File: src/rtl/serial_mag_comp.sv
// serial_mag_comp
//   Multi-cycle magnitude comparator. Captures A/B on an accepted start and
//   compares them MSB-first, DIGIT bits per clock, stopping at the first
//   differing digit. Signed operands are mapped to offset binary at capture
//   (MSB inverted) so the same unsigned digit compare serves both modes.
//
// Ports
//   clk          rising-edge clock
//   rst          asynchronous active-high reset
//   start        request a comparison (ignored while busy)
//   A, B         WIDTH-bit operands, sampled on an accepted start
//   signed_mode  1 = two's complement, 0 = unsigned, sampled with operands
//   busy         comparison in progress
//   done         one-cycle pulse when Eq/Lt/Gt update
//   Eq, Lt, Gt   registered result flags, held until the next completion
//
// state | meaning
// IDLE  | waiting for start; result flags hold the last outcome
// RUN   | comparing digit idx_q of the latched operands

module serial_mag_comp #(
  parameter int WIDTH = 8,
  parameter int DIGIT = 1
) (
  input  logic             clk,
  input  logic             rst,
  input  logic             start,
  input  logic [WIDTH-1:0] A,
  input  logic [WIDTH-1:0] B,
  input  logic             signed_mode,
  output logic             busy,
  output logic             done,
  output logic             Eq,
  output logic             Lt,
  output logic             Gt
);

  localparam int NDIG = WIDTH / DIGIT;
  localparam int IW   = (NDIG > 1) ? $clog2(NDIG) : 1;
  localparam logic [IW-1:0]    LAST     = IW'(NDIG - 1);
  localparam logic [WIDTH-1:0] MSB_MASK = WIDTH'(1) << (WIDTH - 1);

  localparam logic [0:0] IDLE = 1'b0;
  localparam logic [0:0] RUN  = 1'b1;

  generate
    if (WIDTH < 1 || DIGIT < 1 || (WIDTH % DIGIT) != 0) begin : g_bad_params
      $error("serial_mag_comp: DIGIT must be >= 1 and divide WIDTH exactly");
    end
  endgenerate

  logic [0:0]       state_q;
  logic [IW-1:0]    idx_q;
  logic [WIDTH-1:0] a_q;
  logic [WIDTH-1:0] b_q;
  logic             done_q;
  logic             eq_q;
  logic             lt_q;
  logic             gt_q;

  logic [WIDTH-1:0] a_sh;
  logic [WIDTH-1:0] b_sh;
  logic [DIGIT-1:0] a_dig;
  logic [DIGIT-1:0] b_dig;

  // Shift the current digit up to the top so the select stays constant.
  always_comb begin
    a_sh  = a_q << (idx_q * DIGIT);
    b_sh  = b_q << (idx_q * DIGIT);
    a_dig = a_sh[WIDTH-1 -: DIGIT];
    b_dig = b_sh[WIDTH-1 -: DIGIT];
  end

  always_ff @(posedge clk or posedge rst) begin
    if (rst) begin
      state_q <= IDLE;
      idx_q   <= '0;
      a_q     <= '0;
      b_q     <= '0;
      done_q  <= 1'b0;
      eq_q    <= 1'b0;
      lt_q    <= 1'b0;
      gt_q    <= 1'b0;
    end else begin
      done_q <= 1'b0;
      case (state_q)
        IDLE: begin
          if (start) begin
            a_q     <= A ^ (signed_mode ? MSB_MASK : '0);
            b_q     <= B ^ (signed_mode ? MSB_MASK : '0);
            idx_q   <= '0;
            state_q <= RUN;
          end
        end
        RUN: begin
          if (a_dig != b_dig) begin
            gt_q    <= (a_dig > b_dig);
            lt_q    <= (a_dig < b_dig);
            eq_q    <= 1'b0;
            done_q  <= 1'b1;
            state_q <= IDLE;
          end else if (idx_q == LAST) begin
            gt_q    <= 1'b0;
            lt_q    <= 1'b0;
            eq_q    <= 1'b1;
            done_q  <= 1'b1;
            state_q <= IDLE;
          end else begin
            idx_q <= idx_q + IW'(1);
          end
        end
        default: state_q <= IDLE;
      endcase
    end
  end

  assign busy = (state_q == RUN);
  assign done = done_q;
  assign Eq   = eq_q;
  assign Lt   = lt_q;
  assign Gt   = gt_q;

endmodule
File: config.mk
export PLATFORM = ihp-sg13g2
export DESIGN_NAME = serial_mag_comp
export DESIGN_NICKNAME = d
export VERILOG_FILES = /design/src/rtl/serial_mag_comp.sv
export SDC_FILE = /design/constraint.sdc
export NUM_CORES = 1
export LEC_CHECK = 0
export BUFFER_PORTS_ARGS = -buffer_cell sg13g2_buf_4
export CORE_MARGIN = 22
export CORE_UTILIZATION = 36
export CTS_BUF_LIST = sg13g2_buf_8
export DETAILED_ROUTE_END_ITERATION = 10
export PLACE_DENSITY_LB_ADDON = 0.08
export SETUP_SLACK_MARGIN = 0.1
export SLEW_MARGIN = 30
export SYNTH_ARGS = -nofsm -noshare
export SYNTH_HDL_FRONTEND = slang
export SYNTH_SLANG_ARGS = --single-unit
export TNS_END_PERCENT = 10
File: constraint.sdc
create_clock -name clk -period 1.5 [get_ports clk]
set_input_delay 0.45 -clock clk [delete_from_list [all_inputs] [get_ports clk]]
set_output_delay 0.45 -clock clk [all_outputs]
set_load 0.03 [all_outputs]
== Yosys cells after proc, flatten, opt, wreduce, memory -nomap -nowiden ==
Cells that the tools add are included.
W data, S select, Z words.

* Output and inout port bits: 5
* Word-level logic and storage cells: 42
* Bits of input ports: 20
* Register bits: 24

* Add/subtract/negate cells: 1
* Equality and inequality tests: 5
* $lt $le $gt $ge: 2
* Shift operators: 2
* Bitwise logic cells: 3
* Reductions and logical operators: 4
* Mux-type cells: 17

{| class="wikitable"
|+ Operator list
! cell !! count
|-
| $shl A8 B3 Y8 || 2
|-
| $xor A8 B8 Y8 || 2
|-
| $mux W1 || 11
|-
| $mux W3 || 3
|-
| $mux W8 || 1
|-
| $ne A2 B2 Y1 const B || 3
|-
| $pmux W3 S2 || 1
|-
| $reduce_and A2 Y1 || 2
|-
| $add A3 B1 Y3 const B || 1
|-
| $eq A3 B3 Y1 const B || 1
|-
| $reduce_and A3 Y1 || 1
|-
| $pmux W1 S2 || 1
|-
| $reduce_bool A2 Y1 || 1
|-
| $gt A1 B1 Y1 || 1
|-
| $lt A1 B1 Y1 || 1
|-
| $ne A1 B1 Y1 || 1
|-
| $not A1 Y1 || 1
|}

== Depth between registers and ports, before layout ==
Gate-level depths: netlist of the first run.

* Depth after elaboration: 4
* Depth in mapped cells: 6
* Depth with buffers taken out: 5

== Least setup slack after synthesis of the first run ==
No wires, ideal clock.

* Kind: reg-to-reg
* Start point: register idx_q[0]
* End point: register idx_q[1]
* Setup slack: 0.248 ns
* Stages on the path, launching flop included: 7
* Clock period less this slack: 1.252 ns
* Buffers on the path: 1
* Setup time: 0.140 ns
* Data required time: 1.360 ns
* Data arrival time: 1.112 ns
* Cells stage by stage: dfrbpq_1 > buf_16 > mux4_1 > mux2_2 > xnor2_1 > nand3_1 > a221oi_1

* Word-level cells in the longest chain between the ends: 4
* Elaborated cells on any way between the ends: 11
* Those cells by class: add/sub (1); eq/ne (4); shift (2); mux (3); reduce/logical (1)

{| class="wikitable"
|+ RTL lines
! element !! line !! source
|-
| from (decl) || 53 || <nowiki>logic [IW-1:0] idx_q;</nowiki>
|-
| from (signal assigned) || 109 || <nowiki>idx_q <= idx_q + IW'(1);</nowiki>
|-
| $add A3 B1 Y3, or another cell as far along || 109 ||
|-
| $mux W3 or $ne A1 B1 Y1 (tied branches) || 102, 96 ||
|-
| $mux W3 or $ne A2 B2 Y1 (tied branches) || - ||
|-
| $pmux W3 S2 or $reduce_and A3 Y1 (tied branches) || - ||
|}

Parallel ways exist; a longest one is shown, timed or not. The select of a mux whose other input is x is not followed.
A chain may end at the register's enable or synchronous reset.

== Worst setup path after layout of the first run ==
* Start point: register idx_q[0]
* End point: register state_q, in the netlist busy

* Word-level cells in the longest chain between the ends: 4
* Elaborated cells on any way between the ends: 7
* Those cells by class: eq/ne (2); shift (2); mux (3)

{| class="wikitable"
|+ RTL lines
! element !! line !! source
|-
| $shl A8 B3 Y8, or another cell as far along || 68 || <nowiki>a_sh = a_q << (idx_q * DIGIT);</nowiki>
|-
| $ne A1 B1 Y1 or $mux W1 (tied branches) || 96, 102 ||
|-
| $mux W1 * || 96 || <nowiki>if (a_dig != b_dig) begin</nowiki>
|-
| $pmux W1 S2 * || 86 || <nowiki>case (state_q)</nowiki>
|-
| to (signal assigned) || 76 || <nowiki>state_q <= IDLE;</nowiki>
|-
| to (signal assigned) || 92 || <nowiki>state_q <= RUN;</nowiki>
|-
| to (signal assigned) || 101 || <nowiki>state_q <= IDLE;</nowiki>
|-
| to (decl) || 52 || <nowiki>logic [0:0] state_q;</nowiki>
|}

Every way passes the cells marked *; elsewhere a longest branch is shown, timed or not.

==> results of run 1 <==
[cells in the mapped netlist, drive strengths merged]
| cell type | count |
|---|---|
| nor2 | 4 |
| and2 | 2 |
| and4 | 1 |
| a21oi | 5 |
| a21o | 2 |
| dfrbpq | 24 |
| mux2 | 16 |
| o21ai | 3 |
| xnor2 | 3 |
| buf | 5 |
| nand2b | 2 |
| mux4 | 4 |
| a221oi | 1 |
| nor4 | 1 |
| nor2b | 3 |
| nand3 | 3 |
| and3 | 1 |
| inv | 4 |
| nor3 | 1 |
[routing by layer]
metal   vias up  routed length [um]
Metal2      333                1680
Metal1      400                   -
Metal5        -                   0
Metal4        0                  39
Metal3       13                1540
[cells by family (layout without fill, tap and decap cells)]
group	after synthesis	in the layout	share of synthesized area, %
xor+xnor	3	3	2.12
simple gates	18	18	8.11
buf+inv	9	45	5.47
flops	24	24	57.1
mux	20	20	21.7
compound gates	11	11	5.47
[layout make-up]
| class | instances | area (um^2) | share of cell area [%] |
|---|---|---|---|
| multi-input combinational | 52 | 769 | 30.1 |
| inverter | 4 | 21.8 | 0.852 |
| timing repair buffer | 36 | 470 | 18.4 |
| sequential | 24 | 1180 | 46.1 |
| clock buffer | 5 | 118 | 4.61 |
[power breakdown]
| part | internal [mW] | switching [mW] |
|---|---|---|
| Sequential | 1.29 | 0.135 |
| Clock | 0.246 | 0.148 |
| Combinational | 0.562 | 0.380 |
| Total | 2.10 | 0.663 |
[sequential cells by signal, summed over array words and instances, names as in the netlist]
| register | flops |
|---|---|
| Lt | 1 |
| Eq | 1 |
| a_q | 8 |
| b_q | 8 |
| busy | 1 |
| done | 1 |
| Gt | 1 |
| idx_q | 3 |
[metrics by stage]
step | setup WS (ns) | std cells | area [um^2] | hold WS, ns
after detailed placement | 0.127 | 114 | 2420 | 0.286
after CTS | 0.111 | 119 | 2540 | 0.295
after global routing | 0.117 | 121 | 2560 | 0.305
after floorplan | 0.248 | 85 | 2060 | 0.281
final | 0.183 | 121 | 2560 | 0.289
after global placement | 0.181 | 114 | 2420 | 0.284
[worst register-to-register path, delay by kind of cell, from the launching register on]
kind                   cells  stage delay [ns]
XOR/XNOR                   1             0.14
buffers and inverters      3             0.37
flip-flops                 1             0.26
multiplexers               2             0.30
AND/OR/NAND/NOR            2             0.13
[final timing paths]
check                          from  endpoint
setup / recovery           idx_q[0]      busy
hold reg to reg                  Eq        Eq
hold / removal                   Eq        Eq
min in group asynchronous       rst    b_q[1]
setup reg to reg           idx_q[0]      busy
max in group asynchronous       rst    b_q[6]
[timing repair]
| item | in CTS | in global routing |
|---|---|---|
| resized for setup | 0 | 2 |
| setup endpoints to repair | 0 | 3 |
| setup buffers | 0 | 2 |
[layout by cell type (no fill, tap or decap)]
master,n
buf_4,24
dfrbpq_1,23
mux2_1,14
buf_1,9
buf_8,7
a21oi_1,5
mux4_1,4
inv_1,4
nor2_1,4
nor2b_1,3
xnor2_1,3
nand3_1,3
o21ai_1,3
mux2_2,2
nand2b_1,2
and2_1,2
a21o_1,2
and4_1,1
nor3_1,1
nor4_1,1
a221oi_1,1
and3_1,1
dfrbpq_2,1
buf_2,1
==> flow_summary.toml, run 1 <==
[run_status]
status = "completed"

[setup_path]
worstSetupStartpointType = "flip-flop"
rr_worst_depth = 8
criticalPathCategory = "flip-flop to flip-flop"
family_with_the_most_delay_on_the_worst_path = "buffers and inverters"
cp_cell_sequence = "buf_2 -> mux4_1 -> mux2_2 -> xnor2_1 -> buf_1 -> buf_1 -> nand3_1 -> nand2b_1"
worst-path-stages = 8
crit_path_frequent_cell = "buf_1"
nature_of_the_critical_path_endpoint = "flip-flop"
worst_path_max_delay_cell = "dfrbpq_1"
crit_required_ns = 1.52
cp_data_arrival_time_ns = 1.34
critical-path-max-stage-delay_ns = 0.26
worst_setup_slack_for_register_to_register_paths_ns = 0.18
critical_path_peak_fanout = 7
worst-path-buf-inv = 3

[place]
io_buffers = 24
finalWeightedCongestion = 0.502
place.detailed.hpwl_mm = 2.56

[clock_tree]
maximum_level_of_the_cts_h_tree = 2
cts.clk_slew.worst_paths_ns = 0.03
cts_buffer_depth = 2
tritoncts.num_buffers = 5
insertion_delay_ns = 0.14
clk_root_buf = "buf_8"
tritoncts = "built"
holdBufCountCts = 0
cts.sink_count = 24

[grt]
grt_overflow_total = 0
globalRoute.busiestLayer = "Metal2"
grt_max_degree = 9
grtUsageTotal_pct = 3.41
antenna_violations_before_repair = 0
metal2_usage_pct = 8.33
metal3_global_route_usage_pct = 5.64
grt_use_metal4_pct = 0
grt_first_pass_wirelength_mm = 5.08
grt_pass1_vias = 791

[finish]
design.final.nets = 143
final_core_util_pct = 47.2
drive_above_1_share_pct = 28.9
layout-area-overhead-vs-synth_pct = 24.3
antenna-diode-count = 0
fillCellCount = 312

[sta]
tightestPinTransition_ns = 0.340
final.period_utilization_pct = 87.8
slew-limit-headroom_pct = 86.4
final.min_clock_period_ns = 1.32
grt_setup_unrepaired = "false"
timing.final.setup_violations = 0
fanout_violations = 0
clock.fmax_mhz = 759
timing.clock.skew_ns = 0.00110
setup_total_negative_slack_ns = 0
finalMaxSlewViolations = 0
hold_violations_final = 0

[hold_path]
worst_hold_path_type = "flip-flop to flip-flop"
whs_path_depth = 2

[logic_synthesis]
netlist.area_leader.share_pct = 57.1
synthesis.area_um2 = 2060
synth_largest_area_cell = "dfrbpq_1"
synth.area.top_cells = "dfrbpq_1, mux2_1, mux4_1"
synth_area_per_cell_um2 = 24.2
ys_seq_area_share_pct = 57.1
syn_nets = 105
synthCells = 85
flip_flop_and_latch_count_after_synthesis = 24
post_synth_num_cell_types = 22
yosysWarnings = 1

[floorplanning]
die_height_um = 120
die_x_um = 120
floorplan.rows = 19
floorplan_core_area_um2 = 5410
fp.dieArea_um2 = 14300
ios = 25
tap-cell-count = 0
floorplan.initialDensity_pct = 38.0

[detailed_routing]
detailedRoute.firstIterationViolations = 32
wl_mm = 3.26
route.detailed.drc = 0
detailedRoute.firstPassIterationCount = 4
route.detailed.wl_per_inst_um = 26.9
dr_total_vias = 746
drt-vias-per-instance = 6.17
drt.antenna.violating_nets = 0

[pwr]
power.ir.vdd_worst_uv = 3130
power.total_mw = 2.76
total_leakage_power_nw = 197
power.density_nw_per_um2 = 1080

[flow_run]
maxCapViolCount = 0
Power figures use the tool's default switching activity.
==> run 2: changes to the inputs <==
--- a/config.mk
+++ b/config.mk
@@ -6,7 +6,6 @@
 export NUM_CORES = 1
 export LEC_CHECK = 0
 export BUFFER_PORTS_ARGS = -buffer_cell sg13g2_buf_4
-export CORE_MARGIN = 22
 export CORE_UTILIZATION = 36
 export CTS_BUF_LIST = sg13g2_buf_8
 export DETAILED_ROUTE_END_ITERATION = 10
==> run 2 against run 1 <==
Effect of this change: die area down 14%; clock skew increased by 0.00065 ns; global-route usage is 0.60 points higher; register-to-register slack better by 0.03 ns; total power is 1.6% lower; first-iteration DRC count up 22%; non-clock buffer count down 1; critical path type unchanged; critical path depth is 1 lower; flip-flop and latch count is the same; fmax grew 2.4%; highest routed layer unchanged; hold slack improved by 0.0025 ns; sequential power barely moved; largest power group unchanged.
==> flow_summary.toml, run 2 (synthesized netlist as in run 1, its figures left out) <==
[setup_path]
nature_of_the_critical_path_endpoint = "flip-flop"
critical_path_peak_fanout = 5
critical-path-max-stage-delay_ns = 0.28
cp_data_arrival_time_ns = 1.31
crit_required_ns = 1.52
worstSetupStartpointType = "flip-flop"
criticalPathCategory = "flip-flop to flip-flop"
cp_cell_sequence = "mux4_1 -> mux2_2 -> xnor2_1 -> buf_2 -> buf_1 -> nand3_1 -> nand2b_1"
rr_worst_depth = 7
worst_path_max_delay_cell = "dfrbpq_1"

[sta]
finalMaxSlewViolations = 0
hold_violations_final = 0
slew-limit-headroom_pct = 91.1
final.period_utilization_pct = 85.7
tightestPinTransition_ns = 0.224
timing.final.setup_violations = 0
setup_total_negative_slack_ns = 0
fanout_violations = 0
timing.clock.skew_ns = 0.00174
final.min_clock_period_ns = 1.29
clock.fmax_mhz = 777
grt_setup_unrepaired = "true"

[place]
finalWeightedCongestion = 0.478
io_buffers = 24
place.detailed.hpwl_mm = 2.53
dp.cells = 114

[pwr]
power.ir.vdd_worst_uv = 4440
power.density_nw_per_um2 = 1080
total_leakage_power_nw = 197

[finish]
mostFrequentLayoutCells = "buf_4, dfrbpq_1, mux2_1"
antenna-diode-count = 0
post_route_non_filler_standard_cell_count = 120
top_regs = "a_q x8, b_q x8, idx_q x3"
most_frequent_standard_cell_in_the_layout_excluding_fill_and_tap_cells = "buf_4"
design.final.nets = 142
layout-area-overhead-vs-synth_pct = 22.5
drive_above_1_share_pct = 29.2

[grt]
grt_first_pass_wirelength_mm = 5.28
grt_max_degree = 9
antenna_violations_before_repair = 0
grt_pass1_vias = 830
grt_overflow_total = 0
grtUsageTotal_pct = 4.01

[clock_tree]
cts.sink_count = 24
tritoncts = "built"
clk_root_buf = "buf_8"
cts_buffer_depth = 2
cts.clk_slew.worst_paths_ns = 0.03
maximum_level_of_the_cts_h_tree = 2
tritoncts.num_buffers = 5
holdBufCountCts = 0
insertion_delay_ns = 0.14

[floorplanning]
tap-cell-count = 0
fp.dieArea_um2 = 12200
die_x_um = 111
floorplan.rows = 19
ios = 25
floorplan_core_area_um2 = 5380
floorplan.initialDensity_pct = 38.3
die_height_um = 111

[detailed_routing]
drt.antenna.violating_nets = 0
routed.top_layer = "Metal4"
wl_mm = 3.15
route.detailed.drc = 0
metal3_wirelength_mm = 1.42
detailedRoute.firstIterationViolations = 39
routedLengthmetal2_mm = 1.69
dr_total_vias = 701
routed_length_on_metal4_um = 37
drt-vias-per-instance = 5.84
route.detailed.wl_per_inst_um = 26.2
detailedRoute.firstPassIterationCount = 4

[flow_run]
maxCapViolCount = 0

[hold_path]
whs_path_depth = 2
worst_hold_path_type = "flip-flop to flip-flop"

[run_status]
status = "completed"
[run 2: cell types whose count changed in the layout (fill, tap and decap cells not counted), sizes merged]
cell	previous run	this run
buf	41	40
[run 2: final timing paths]
check | startpoint | slack [ns] | end
setup / recovery | idx_q[0] | 0.21 | busy
hold / removal | Eq | 0.29 | Eq
setup reg to reg | idx_q[0] | 0.21 | busy
hold reg to reg | Eq | 0.29 | Eq
max in group asynchronous | rst | 0.57 | b_q[1]
min in group asynchronous | rst | 0.64 | idx_q[2]
[run 2: what timing repair did]
action,in CTS,in global routing
pin swaps,0,1
gates resized for setup,1,0
endpoints found under the setup margin,1,3
setup buffers,0,1
[run 2: metrics by stage]
stage	hold WS (ns)	setup slack, ns	power, mW	util (%)	area, um^2
2_1_floorplan	0.281	0.248	2.10	-	2060
3_3_place_gp	0.283	0.197	2.30	44.5	2390
3_5_place_dp	0.288	0.107	2.31	44.5	2390
4_1_cts	0.296	0.132	2.71	46.7	2510
5_1_grt	0.315	0.0833	2.89	46.9	2520
6_report	0.291	0.214	2.72	46.9	2520
[run 2: final cells by class]
class / instances / area [um^2]
Inverter: 4 / 21.8
Timing Repair Buffer: 35 / 434
Sequential cell: 24 / 1180
Clock buffer: 5 / 118
Multi-Input combinational cell: 52 / 769
Fill cell: 310 / 2860
[run 2: where the power goes]
part	internal [mW]	switching (mW)
clock network	0.246	0.147
registers	1.29	0.136
logic	0.534	0.363
[run 2: worst max-delay path, delay by kind of cell, from the launching register on]
| family | cells | cell delay (ns) |
|---|---|---|
| buffers and inverters | 2 | 0.20 |
| muxes | 2 | 0.43 |
| xor gates and xnor gates | 1 | 0.11 |
| and+or+nand+nor | 2 | 0.14 |
| DFF | 1 | 0.28 |
[run 2: metal layers]
layer,global-route usage (%),vias up
Metal5,0,-
Metal4,0.0394,0
Metal3,6.46,10
Metal2,10.0,290
Metal1,-,401
==> run 3: changes to the inputs <==
--- a/config.mk
+++ b/config.mk
@@ -9,7 +9,7 @@
 export CORE_UTILIZATION = 36
 export CTS_BUF_LIST = sg13g2_buf_8
 export DETAILED_ROUTE_END_ITERATION = 10
-export PLACE_DENSITY_LB_ADDON = 0.08
+export PLACE_DENSITY_LB_ADDON = 0.1
 export SETUP_SLACK_MARGIN = 0.1
 export SLEW_MARGIN = 30
 export SYNTH_ARGS = -nofsm -noshare
==> constraint.sdc (replaced) <==
create_clock -name clk -period 1.6 [get_ports clk]
set_input_delay 0.32 -clock clk [delete_from_list [all_inputs] [get_ports clk]]
set_output_delay 0.32 -clock clk [all_outputs]
set_load 0.03 [all_outputs]
==> run 3 against run 2 <==
Effect of this change: critical path type unchanged; clock skew barely moved; combinational power fell by 7.9%; fmax fell by 6.7%; clock power fell by 6.6%; cell area rose by 0.50%; sequential power fell by 7%; critical endpoint is now idx_q[1]; clock-buffer cell count did not move; largest power group unchanged.
==> flow_summary.toml, run 3 (synthesized netlist as in run 1, its figures left out) <==
[run_status]
status = "completed"

[finish]
design.final.nets = 140
finish.instance_area_um2 = 2530
layout-area-overhead-vs-synth_pct = 23.1
mostFrequentLayoutCells = "dfrbpq_1, buf_4, mux2_1"
drive_above_1_share_pct = 28.8
fillCellCount = 313
top_regs = "a_q x8, b_q x8, idx_q x3"
antenna-diode-count = 0

[detailed_routing]
detailedRoute.firstPassIterationCount = 4
route.detailed.drc = 0
wl_mm = 3.06
dr_total_vias = 692
drt.antenna.violating_nets = 0
detailedRoute.firstIterationViolations = 46
drt-vias-per-instance = 5.86
route.detailed.wl_per_inst_um = 26.0

[clock_tree]
clk_root_buf = "buf_8"
tritoncts.num_buffers = 5
tritoncts = "built"
holdBufCountCts = 0
insertion_delay_ns = 0.14
cts.sink_count = 24
cts_buffer_depth = 2
cts.clk_slew.worst_paths_ns = 0.03
maximum_level_of_the_cts_h_tree = 2

[setup_path]
worst-path-buf-inv = 0
critical-path-max-stage-delay_ns = 0.31
worst_path_max_delay_cell = "dfrbpq_1"
worstSetupStartpointType = "flip-flop"
crit_required_ns = 1.60
nature_of_the_critical_path_endpoint = "flip-flop"
worst_setup_slack_for_register_to_register_paths_ns = 0.22
critical_path_peak_fanout = 8
rr_worst_depth = 5
r2r_end = "idx_q[1]"
family_with_the_most_delay_on_the_worst_path = "multiplexers"
criticalPathCategory = "flip-flop to flip-flop"
cp_cell_sequence = "mux4_1 -> mux2_2 -> xnor2_1 -> nand3_1 -> a221oi_1"
r2r-start = "idx_q[2]"
cp_data_arrival_time_ns = 1.38

[sta]
final.period_utilization_pct = 86.2
clock.fmax_mhz = 725
tightestPinTransition_ns = 0.448
slew-limit-headroom_pct = 82.1
grt_setup_unrepaired = "false"
hold_violations_final = 0
final.min_clock_period_ns = 1.38
fanout_violations = 0
timing.clock.skew_ns = 0.00196
setup_total_negative_slack_ns = 0
timing.final.setup_violations = 0
finalMaxSlewViolations = 0

[floorplanning]
fp.dieArea_um2 = 12200
floorplan.rows = 19
floorplan_core_area_um2 = 5380
floorplan.initialDensity_pct = 38.3
die_x_um = 111
tap-cell-count = 0
die_height_um = 111
ios = 25

[pwr]
power.switching_mw = 0.593
power.total_mw = 2.53
portion_of_total_power_attributed_to_sequential_cells_pct = 52.8
logic_gate_share_of_total_power_pct = 32.7
power.density_nw_per_um2 = 998
power.switching_fraction_pct = 23.5
p_int_mw = 1.93
total_leakage_power_nw = 196
power.ir.vdd_worst_uv = 5110
clkPwrFrac_pct = 14.5

[hold_path]
holdPathEnd = "Eq"
holdCritStartpoint = "Eq"
worst_hold_path_type = "flip-flop to flip-flop"
whs_path_depth = 2

[grt]
antenna_violations_before_repair = 0
grt_max_degree = 9
grt_overflow_total = 0
grt_first_pass_wirelength_mm = 4.98
grtUsageTotal_pct = 3.74
grt_pass1_vias = 769

[place]
post_place_cell_area_um2 = 2410
io_buffers = 24
place.detailed.hpwl_mm = 2.47
finalWeightedCongestion = 0.481

[flow_run]
maxCapViolCount = 0
## run 3: per-layer routing
layer / global-route usage, % / vias to the layer above / wire (um)
Metal1: - / 391 / -
Metal2: 9.34 / 299 / 1680
Metal3: 6.04 / 2 / 1370
Metal4: 0 / 0 / 13
Metal5: 0 / - / 0
## run 3: how the worst max path moves through the flow
stage	from	endpoint	slack, ns	cells after the start
2_1_floorplan	idx_q[0]	idx_q[1]	0.35	6
3_3_place_gp	idx_q[0]	idx_q[1]	0.24	6
3_5_place_dp	idx_q[2]	idx_q[1]	0.15	5
4_1_cts	idx_q[2]	idx_q[1]	0.14	5
5_1_grt	idx_q[2]	idx_q[0]	0.10	6
6_report	idx_q[2]	idx_q[1]	0.22	5
## run 3: final cells by class
| cell class | instances | area [um^2] | share of cell area (%) |
|---|---|---|---|
| multi-input cells | 52 | 769 | 30.4 |
| clock buffers | 5 | 118 | 4.66 |
| flip-flops and latches | 24 | 1180 | 46.4 |
| inverters | 4 | 21.8 | 0.860 |
| repair buffers | 33 | 448 | 17.7 |
## run 3: repair_timing
item,4_1_cts,5_1_grt
setup endpoints to repair,0,2
gates resized for setup,0,1
setup buffers,0,1
## run 3: worst min-delay path, delay by kind of cell, from the launching register on
kind	cells	cell delay, ns
compound gates	1	0.04
flops	1	0.18
simple gates	1	0.03
## run 3: power by group through the flow
stage	combinational (mW)	sequential, mW	clock, mW
6_report	0.826	1.33	0.367
5_1_grt	0.910	1.37	0.395
4_1_cts	0.809	1.34	0.377
3_5_place_dp	0.802	1.35	0
3_3_place_gp	0.795	1.36	0
2_1_floorplan	0.647	1.33	0
## run 3: per-stage QoR
stage	setup WS [ns]	util, %	hold WS [ns]	std cells
after floorplan	0.348	-	0.281	85
after global placement	0.236	44.7	0.284	112
after detailed placement	0.148	44.7	0.281	112
after CTS	0.143	46.9	0.291	117
after global routing	0.102	47.1	0.315	118
final	0.221	47.1	0.287	118
